<file path="src/rtl/rr_arbiter_4_pkg.sv">
// Shared types and the winner-selection helper for the 4-way round-robin arbiter.
package rr_arbiter_4_pkg;

  localparam int N_REQ = 4;
  localparam int IDX_W = 2;

  typedef enum logic {
    IDLE  = 1'b0,
    GRANT = 1'b1
  } state_t;

  typedef logic [IDX_W-1:0] idx_t;

  // Rotate the request vector so ptr sits at bit 0, take the lowest set bit,
  // then rotate the found position back into absolute requester numbering.
  function automatic idx_t pick_winner(input logic [N_REQ-1:0] req, input idx_t ptr);
    logic [N_REQ-1:0] rot;
    idx_t             found;
    rot   = '0;
    found = '0;
    for (int i = 0; i < N_REQ; i++) begin
      rot[i] = req[ptr + idx_t'(i)];
    end
    for (int i = N_REQ - 1; i >= 0; i--) begin
      if (rot[i]) found = idx_t'(i);
    end
    return ptr + found;
  endfunction

endpackage

</file>
<file path="src/rtl/rr_arbiter_4_decoder.sv">
// 2-to-4 one-hot decoder with enable; purely combinational.
module decoder_2_4_df (
  input  logic [1:0] I,
  input  logic       En,
  output logic [3:0] Y
);

  assign Y = En ? (4'b0001 << I) : 4'b0000;

endmodule

</file>
<file path="src/rtl/rr_arbiter_4.sv">
// Four-requester round-robin arbiter with grant locking and an optional hold limit.
// state | meaning
// IDLE  | no owner; arbitrate among req starting at ptr
// GRANT | gnt_idx owns the resource until it drops req or hits MAX_HOLD
module rr_arbiter_4
  import rr_arbiter_4_pkg::*;
#(
  parameter int MAX_HOLD = 8
) (
  input  logic             clk,
  input  logic             rst_n,
  input  logic [N_REQ-1:0] req,
  output logic [N_REQ-1:0] gnt,
  output logic [IDX_W-1:0] gnt_idx,
  output logic             gnt_valid
);

  localparam logic [7:0] HOLD_LAST = 8'(MAX_HOLD - 1);

  state_t     state, state_nxt;
  idx_t       ptr, ptr_nxt;
  idx_t       idx_nxt;
  logic [7:0] hold_cnt, hold_nxt;
  logic       release_now;
  logic       at_limit;

  always_ff @(posedge clk or negedge rst_n) begin
    if (!rst_n) begin
      state    <= IDLE;
      ptr      <= '0;
      gnt_idx  <= '0;
      hold_cnt <= '0;
    end else begin
      state    <= state_nxt;
      ptr      <= ptr_nxt;
      gnt_idx  <= idx_nxt;
      hold_cnt <= hold_nxt;
    end
  end

  assign at_limit = (MAX_HOLD != 0) && (hold_cnt == HOLD_LAST);

  always_comb begin
    state_nxt   = state;
    ptr_nxt     = ptr;
    idx_nxt     = gnt_idx;
    hold_nxt    = hold_cnt;
    release_now = 1'b0;
    case (state)
      IDLE: begin
        if (|req) begin
          idx_nxt   = pick_winner(req, ptr);
          hold_nxt  = '0;
          state_nxt = GRANT;
        end
      end
      GRANT: begin
        release_now = !req[gnt_idx] || at_limit;
        if (release_now) begin
          state_nxt = IDLE;
          ptr_nxt   = gnt_idx + idx_t'(1);
        end else if (MAX_HOLD != 0) begin
          // hold_cnt stays at zero when the hold limit is disabled
          hold_nxt = hold_cnt + 8'd1;
        end
      end
      default: state_nxt = IDLE;
    endcase
  end

  assign gnt_valid = (state == GRANT);

  decoder_2_4_df u_dec (
    .I  (gnt_idx),
    .En (gnt_valid),
    .Y  (gnt)
  );

endmodule

</file>
<file path="config.mk">
export PLATFORM = ihp-sg13g2
export DESIGN_NAME = rr_arbiter_4
export DESIGN_NICKNAME = d
export VERILOG_FILES = /design/src/rtl/rr_arbiter_4_pkg.sv /design/src/rtl/rr_arbiter_4_decoder.sv /design/src/rtl/rr_arbiter_4.sv
export SDC_FILE = /design/constraint.sdc
export NUM_CORES = 1
export LEC_CHECK = 0
export ABC_AREA = 1
export CORE_AREA = 20 20 83 86
export DETAILED_ROUTE_END_ITERATION = 12
export DIE_AREA = 0 0 103 106
export DONT_BUFFER_PORTS = 1
export MAX_ROUTING_LAYER = Metal4
export SLEW_MARGIN = 15
export SYNTH_ARGS = -nofsm -noshare
export SYNTH_HDL_FRONTEND = slang
export SYNTH_SLANG_ARGS = --single-unit
</file>
<file path="constraint.sdc">
create_clock -name clk -period 1.1 [get_ports clk]
set_input_delay 0.11 -clock clk [delete_from_list [all_inputs] [get_ports clk]]
set_output_delay 0.11 -clock clk [all_outputs]
set_load 0.01 [all_outputs]
</file>
Word level (Yosys, flattened, before mapping)
Cells that the tools add are included.
Storage, ports and cells
  bits in registers: 13
  input port bits: 6
  output and inout bits: 7
  word-level logic and storage cells: 49
Operators by class
  add/sub/neg operators: 6
  order comparisons: 5
  eq/ne operators: 3
  shift operators: 1
  muxes and demuxes: 23
  bitwise gates (word level): 1
  reduce and logical (&&, ||, !) cells: 6
Operators with widths (count)
  2-to-1 mux 8 bit: 2
  one-hot mux 8 bit (2 select lines): 1
  < comparator 2 x 3 -> 1 bit (second input constant): 5
  2-to-1 mux 2 bit: 6
  binary-select mux 1 bit (select 2 bit): 5
  adder 8 x 1 -> 8 bit (second input constant): 1
  == test 8 x 3 -> 1 bit (second input constant): 1
  2-to-1 mux 1 bit: 7
  AND reduction 2 bit: 3
  adder 2 x 1 -> 2 bit (second input constant): 2
  adder 2 bit (second input constant): 2
  2-to-1 mux 4 bit: 1
  != test 2 bit (second input constant): 2
  OR reduction 4 bit: 1
  << shifter 1 x 2 -> 4 bit (first input constant): 1
  adder 2 bit: 1
  one-hot mux 1 bit (2 select lines): 1
  logical NOT 1 bit: 1
  logical OR 1 bit: 1
  inverter 1 bit: 1

Depth between registers and ports, before layout
Gate-level depths: netlist (run 1).
  depth after elaboration: 10
  gate-level depth with buffers: 13
  mapped depth without buffers: 13

Hierarchy
A second synthesis (run 1) with hierarchy kept.
Unflattened totals
  cells, all modules: 144
  area total of the unflattened synthesis: 1745.4 um^2
Modules (own cells, without submodules)
  rr_arbiter_4: times used 1, cells each 136, area each 1665.6 um^2, seq. area each 636.9 um^2
  decoder_2_4_df: times used 1, cells each 8, area each 79.8 um^2, seq. area each 0.0 um^2

Least setup slack after synthesis (run 1)
OpenSTA, ideal clock, no wires.
  path type: reg2reg
  start: reg gnt_idx[0]
  end: reg hold_cnt[6]
  setup time: 122 ps
  arrival: 911 ps
  required time: 978 ps
  path slack: 68 ps
  stages on the path, launching flop included: 10
  path buffers: 0
  period minus slack after synthesis: 1032 ps
  path through: dfrbpq_1 inv_4 nor2_1 a22oi_1 nand2_2 nand3_1 nand2_2 nand2_2 xor2_1 nor2_1
Between the ends
  cells in the longest elaborated chain, start to end: 6
Ends and longest elaborated chain
  start: declaration: RTL line rr_arbiter_4.sv:14  | output logic [IDX_W-1:0] gnt_idx,
  start signal: assignment: RTL line rr_arbiter_4.sv:36  | gnt_idx <= idx_nxt;
  binary-select mux 1 bit (select 2 bit): RTL line rr_arbiter_4.sv:58  | release_now = !req[gnt_idx] || at_limit;
  2-to-1 mux 1 bit (not written as such): RTL line rr_arbiter_4.sv:58
  logical NOT 1 bit: RTL line rr_arbiter_4.sv:58
  logical OR 1 bit: RTL line rr_arbiter_4.sv:58
  != test 2 bit (no source line)
  AND reduction 2 bit (no source line)
  end signal: assignment: RTL line rr_arbiter_4.sv:37  | hold_cnt <= hold_nxt;
  end: declaration: RTL line rr_arbiter_4.sv:23  | logic [7:0] hold_cnt, hold_nxt;
No other way between the ends. The select of a mux whose other input is x is not followed.
A chain may end at the register's enable or synchronous reset.

Worst setup path in the final report (run 1)
  start: reg ptr[0]
  end: reg gnt_idx[1]
Between the ends
  cells in the longest elaborated chain, start to end: 10
  elaborated cells between the ends (all ways): 18
  classes of those cells: add/sub (4); mux (14)
Ends and longest elaborated chain
  start: declaration: RTL line rr_arbiter_4.sv:21  | idx_t ptr, ptr_nxt;
  start signal: assignment: RTL line rr_arbiter_4.sv:35  | ptr <= ptr_nxt;
  adder 2 bit: RTL line rr_arbiter_4_pkg.sv:22  | rot[i] = req[ptr + idx_t'(i)];
  binary-select mux 1 bit (select 2 bit): RTL line rr_arbiter_4_pkg.sv:22
  2-to-1 mux 1 bit (not written as such): RTL line rr_arbiter_4_pkg.sv:22
  2-to-1 mux 2 bit (4 in series): RTL line rr_arbiter_4_pkg.sv:25  | if (rot[i]) found = idx_t'(i);
  2-to-1 mux 2 bit: RTL line rr_arbiter_4.sv:51  | if (|req) begin
  2-to-1 mux 2 bit: RTL line rr_arbiter_4.sv:49  | case (state)
  adder 2 bit *: RTL line rr_arbiter_4_pkg.sv:27  | return ptr + found;
Mark *: on every way between the ends. The rest lies on a longest branch, timed or not. The select of a mux whose other input is x is not followed.

==> results of run 1 <==
-- placed cells by master, fill, tap and decap left out, types with 3 or more instances in the layout --
cell      synthesis  routed
nand2_1          53      43
nand2_2           9      19
inv_1            14      14
buf_1             0      11
nand3_1           8       8
nor2_1            9       7
dfrbpq_1         13       7
a21oi_1           6       6
dfrbpq_2          0       6
nor3_1            5       5
buf_2             0       5
nor2_2            2       4
o21ai_1           4       4
inv_2             3       3
a22oi_1           3       3
nand2b_2          3       3
-- layer usage --
layer	up-vias	track usage	part of all wire
Metal5	-	-	0
Metal4	0	0	0.016
Metal3	14	0.0658	0.46
Metal2	399	0.0979	0.52
Metal1	487	-	-
-- final cells by class --
class,instances,area share
Clock inverter,1,0.00284
Timing Repair Buffer,14,0.0635
Inverter,18,0.0597
Clock buffer,3,0.0142
Multi-Input combinational cell,109,0.521
Sequential cell,13,0.338
-- flip-flops by register name, summed over array words and instances (netlist names) --
signal and count:
gnt_idx 2, gnt_valid 1, hold_cnt 8, ptr 2
-- power by group through the flow --
| stage | combinational (mW) | clock [mW] | sequential [mW] |
|---|---|---|---|
| after CTS | 1.12 | 0.155 | 0.953 |
| after floorplan | 0.857 | 0 | 0.952 |
| final | 1.29 | 0.151 | 0.970 |
| after detailed placement | 1.10 | 0 | 0.964 |
| after global placement | 1.07 | 0 | 0.962 |
| after global routing | 1.44 | 0.170 | 0.991 |
-- per-stage QoR --
step	std cells	cell area, sq um
floorplan	141	1720
global placement	151	1780
detailed placement	151	1780
CTS	156	1830
global route	158	1910
finish	158	1910
-- kinds of logic (layout without fill, tap and decap cells) --
group | Yosys count | count (layout) | synth area share
AND/OR/NAND/NOR | 92 | 92 | 0.448
buffers and inverters | 19 | 36 | 0.0768
AO/OA/AOI/OAI | 13 | 13 | 0.0715
flip-flops | 13 | 13 | 0.369
XOR/XNOR | 4 | 4 | 0.0337
-- path summary, 6_finish.rpt --
kind                       slack [ns]  cells past startpoint           to
min in group clk                 0.23                      4       ptr[1]
min                              0.03                      0  hold_cnt[5]
max                             -0.02                     11   gnt_idx[1]
max in group asynchronous        1.05                      0   gnt_idx[1]
min reg2reg                      0.32                      2  hold_cnt[5]
max reg2reg                     -0.02                     11   gnt_idx[1]
-- synth_stat cells, drive strengths merged --
library cell	number
nand2	62
or2	1
xnor2	2
a22oi	3
inv	18
xor2	2
nand3	8
a21oi	6
o21ai	4
nand4	1
nor4	1
nand2b	3
nor3	5
nor2	11
dfrbpq	13
buf	1
-- what timing repair did --
item / 4_1_cts / 5_1_grt
gates cloned: 0 / 0
setup buffers: 1 / 2
setup endpoints to repair: 3 / 9
hold buffers: 0 / 0
pin swaps: 0 / 12
resized for setup: 2 / 21
hold endpoints to repair: 0 / 0
==> results.sh, run 1 <==
export IMPL_num_tap_cells=0
export IMPL_area_delta_synth_final_pct=11.1
export IMPL_numCtsBuffers=3
export IMPL_initial_core_util=0.457
export IMPL_final_nets=165
export IMPL_die_h_um=106
export IMPL_tns_ns=-0.0166
export IMPL_slew_headroom=0.921
export IMPL_clock_skew_ns=0.000866
export IMPL_clk_latency_ns=0.17
export IMPL_syn_inst=141
export IMPL_overflow=0
export IMPL_wl_metal2_um=1560
export IMPL_cp_end_kind="flip-flop"
export IMPL_yosysWarnings=1
export IMPL_status="finished with violations"
export IMPL_die_w_um=103
export IMPL_synth_top_area_frac=0.369
export IMPL_cts_num_sinks=13
export IMPL_worstHoldPathType="input pin to asynchronous set/reset pin"
export IMPL_power_internal_mw=1.42
export IMPL_dr_wl_metal3_um=1380
export IMPL_drtAntennaViolNets=0
export IMPL_crit_chain="buf_8 -> xnor2_1 -> nand2_1 -> nand2_2 -> nor2_2 -> nand3_1 -> nand2_2 -> nand2_2 -> nand2_2 -> nand2_2 -> nand2_2"
export IMPL_setup_ws_ns=-0.0166
export IMPL_multi_input_area_sq_um=998
export IMPL_sequentialPowerShare=0.402
export IMPL_syn_num_nets=147
export IMPL_design_core_area_sq_um=3770
export IMPL_wl_per_cell_um=18.9
export IMPL_port_buffers=0
export IMPL_leakage_nw=123
export IMPL_grt_max_degree=14
export IMPL_grtUsageTotal=0.0559
export IMPL_fmax_mhz=896
export IMPL_gp_congestion=0.668
export IMPL_crit_start="ptr[0]"
export IMPL_synth_seq_area_share=0.369
export IMPL_rows=16
export IMPL_finalPower_mw=2.41
export IMPL_critPathLaunchType="flip-flop"
export IMPL_fill_cells=238
export IMPL_yosys_top_cells_area="dfrbpq_1, nand2_1, nand2_2, inv_1, nand3_1"
export IMPL_grt_pass1_wl_um=5000
export IMPL_netSwitchingPower_mw=0.990
export IMPL_wl_metal4_um=47
export IMPL_grt_antenna_before_repair=0
export IMPL_die_area_sq_um=10900
export IMPL_critPathTopFamily="simple AND/OR/NAND/NOR gates"
export IMPL_dr_pass1_iters=4
export IMPL_synth_avg_cell_area_sq_um=12.2
export IMPL_ioPinCount=13
export IMPL_crit_fanout=5
export IMPL_clockBufferDepth=2
export IMPL_diodes=0
export IMPL_switching_share=0.410
export IMPL_cts_max_level=1
export IMPL_initialDrtViolationCount=36
export IMPL_crit_buf_inv=1
export IMPL_slew_violations=0
export IMPL_violations="negative setup slack"
export IMPL_totalWireLength_um=2980
export IMPL_powerDensity_nw_per_um2=1260
export IMPL_fin_crit_sh=1.02
export IMPL_dp_slack_ns=-0.0156
export IMPL_drv_fanout=0
export IMPL_critical_path_max_stage_delay_ns=0.23
export IMPL_viasPerCell=5.70
export IMPL_power_frac_comb=0.535
export IMPL_hold_viol=0
export IMPL_ir_drop_mv=13.0
export IMPL_tightest_slew_ns=0.199
export IMPL_slowest_stage="dfrbpq_2"
export IMPL_cp_required_ns=1.16
export IMPL_drc=0
export IMPL_yosys_area_top_type="dfrbpq_1"
export IMPL_clkTransAtPathRegs_ns=0.07
export IMPL_post_synth_num_cell_types=20
export IMPL_r2r_start="ptr[0]"
export IMPL_cts_tree="done"
export IMPL_cpMostUsedCell="nand2_2"
export IMPL_grt_pass1_vias=935
export IMPL_maxCapViolations=0
export IMPL_dp_hpwl_um=2400
export IMPL_vias=900
export IMPL_synth_area_sq_um=1720
export IMPL_synth_seq_cells=13
export IMPL_cts_root_buf="buf_2"
export IMPL_setup_worst_path_class="flip-flop to flip-flop"
export IMPL_final_core_util=0.507
export IMPL_register_area_sq_um=648
export IMPL_period_minus_slack_ns=1.12
export IMPL_rsz0062_at_grt="yes"
export IMPL_finalSetupViolations=1
export IMPL_pwr_share_clk=0.063
export IMPL_final_layout_size_suffix_gt1_frac=0.278
export IMPL_hold_ws_ns=0.0320
export IMPL_cp_data_arrival_time_ns=1.18
Note: power is estimated with default switching activity, not from simulation.
==> run 2: changes to the inputs <==
--- a/config.mk
+++ b/config.mk
@@ -10,7 +10,6 @@
 export DETAILED_ROUTE_END_ITERATION = 12
 export DIE_AREA = 0 0 103 106
 export DONT_BUFFER_PORTS = 1
-export MAX_ROUTING_LAYER = Metal4
 export SLEW_MARGIN = 15
 export SYNTH_ARGS = -nofsm -noshare
 export SYNTH_HDL_FRONTEND = slang
==> results.sh, run 2 (synthesis gave the netlist of run 1 again) <==
export IMPL_post_place_cells=151
export IMPL_diodes=0
export IMPL_powerDensity_nw_per_um2=1260
export IMPL_mostFrequentLayoutCell="nand2_1"
export IMPL_critPathLaunchType="flip-flop"
export IMPL_dp_hpwl_um=2400
export IMPL_cts_num_sinks=13
export IMPL_maxCapViolations=0
export IMPL_design_core_area_sq_um=3770
export IMPL_totalWireLength_um=2970
export IMPL_dr_pass1_iters=4
export IMPL_hold_ws_ns=0.0313
export IMPL_viasPerCell=5.65
export IMPL_cts_max_level=1
export IMPL_num_tap_cells=0
export IMPL_die_h_um=106
export IMPL_overflow=0
export IMPL_initial_core_util=0.457
export IMPL_largest_reg_flops=8
export IMPL_tightest_slew_ns=0.201
export IMPL_wl_metal2_um=1570
export IMPL_clock_skew_ns=0.00174
export IMPL_rrSetupSlack_ns=-0.01
export IMPL_worstHoldPathType="input pin to asynchronous set/reset pin"
export IMPL_cts_root_buf="buf_2"
export IMPL_most_common_layout_cells="nand2_1, nand2_2, inv_1"
export IMPL_final_core_util=0.507
export IMPL_crit_start="ptr[0]"
export IMPL_setup_worst_path_class="flip-flop to flip-flop"
export IMPL_rows=16
export IMPL_grtUsageTotal=0.0398
export IMPL_violations="negative setup slack"
export IMPL_die_area_sq_um=10900
export IMPL_grt_pass1_wl_um=5000
export IMPL_gp_congestion=0.537
export IMPL_die_w_um=103
export IMPL_r2r_start="ptr[0]"
export IMPL_crit_fanout=5
export IMPL_stdcell_area_sq_um=1910
export IMPL_slew_headroom=0.920
export IMPL_setup_ws_ns=-0.0102
export IMPL_period_minus_slack_ns=1.11
export IMPL_stdcell_count=158
export IMPL_tns_ns=-0.0102
export IMPL_area_delta_synth_final_pct=11.1
export IMPL_numCtsBuffers=3
export IMPL_finalPower_mw=2.41
export IMPL_cp_end_kind="flip-flop"
export IMPL_vias=893
export IMPL_fmax_mhz=901
export IMPL_worstSetupEndpoint="gnt_idx[1]"
export IMPL_dp_slack_ns=-0.0156
export IMPL_wl_per_cell_um=18.8
export IMPL_fin_crit_sh=1.01
export IMPL_hold_viol=0
export IMPL_cp_required_ns=1.16
export IMPL_drv_fanout=0
export IMPL_drtAntennaViolNets=0
export IMPL_slew_violations=0
export IMPL_reg2regPathDepth=11
export IMPL_rsz0062_at_grt="yes"
export IMPL_clkTransAtPathRegs_ns=0.07
export IMPL_port_buffers=0
export IMPL_final_layout_size_suffix_gt1_frac=0.278
export IMPL_grt_max_degree=14
export IMPL_place_area_sq_um=1780
export IMPL_ir_drop_mv=12.9
export IMPL_wl_metal4_um=31
export IMPL_regMostFlops="hold_cnt"
export IMPL_ioPinCount=13
export IMPL_status="finished with violations"
export IMPL_finalSetupViolations=1
export IMPL_clockBufferDepth=2
export IMPL_grt_antenna_before_repair=0
export IMPL_initialDrtViolationCount=54
export IMPL_final_nets=165
export IMPL_clk_latency_ns=0.17
export IMPL_drc=0
export IMPL_cp_data_arrival_time_ns=1.17
export IMPL_dr_wl_metal3_um=1370
export IMPL_grt_pass1_vias=932
export IMPL_top_regs="hold_cnt: 8 flops, gnt_idx: 2 flops, ptr: 2 flops"
export IMPL_rr_endpoint="gnt_idx[1]"
export IMPL_leakage_nw=123
export IMPL_cts_tree="done"
-- run 2: report_power, final --
part / switching (mW) / internal, mW / total (mW)
Combinational: 0.779 / 0.511 / 1.29
Sequential: 0.116 / 0.853 / 0.970
Clock: 0.0943 / 0.0576 / 0.152
Total: 0.990 / 1.42 / 2.41
-- run 2: final cells by class --
type	instances	area [sq um]
fill	238	1860
timing repair buffer	14	122
inverter	18	114
clock buffer	3	27.2
multi-input combinational	109	998
clock inverter	1	5.44
sequential	13	648
-- run 2: critical path, stage by stage (launching register included) --
cell      delay (ns)
dfrbpq_2        0.23
buf_8           0.09
xnor2_1         0.13
nand2_1         0.08
nand2_2         0.07
nor2_2          0.09
nand3_1         0.11
nand2_2         0.05
nand2_2         0.05
nand2_2         0.04
nand2_2         0.04
nand2_2         0.03
-- run 2: timing repair --
item                       4_1_cts  5_1_grt
setup endpoints to repair        3        9
setup buffers                    1        2
pin swaps                        0       12
resized for setup                2       21
hold buffers                     0        0
-- run 2: layer usage --
| metal | GRT usage | vias to the layer above | share of wire |
|---|---|---|---|
| Metal5 | 0 | - | 0 |
| Metal4 | 0 | 0 | 0.010 |
| Metal3 | 0.0658 | 10 | 0.46 |
| Metal2 | 0.0979 | 396 | 0.53 |
| Metal1 | - | 487 | - |
-- run 2: worst min-delay path by stage --
stage | cells past startpoint | slack [ns] | from | to
after global routing | 0 | 0.02 | rst_n | hold_cnt[5]
final | 0 | 0.03 | rst_n | hold_cnt[5]
after global placement | 0 | 0.21 | rst_n | hold_cnt[7]
after detailed placement | 0 | 0.21 | rst_n | hold_cnt[5]
after floorplan | 0 | 0.21 | rst_n | gnt_idx[0]
after CTS | 0 | 0.03 | rst_n | hold_cnt[6]
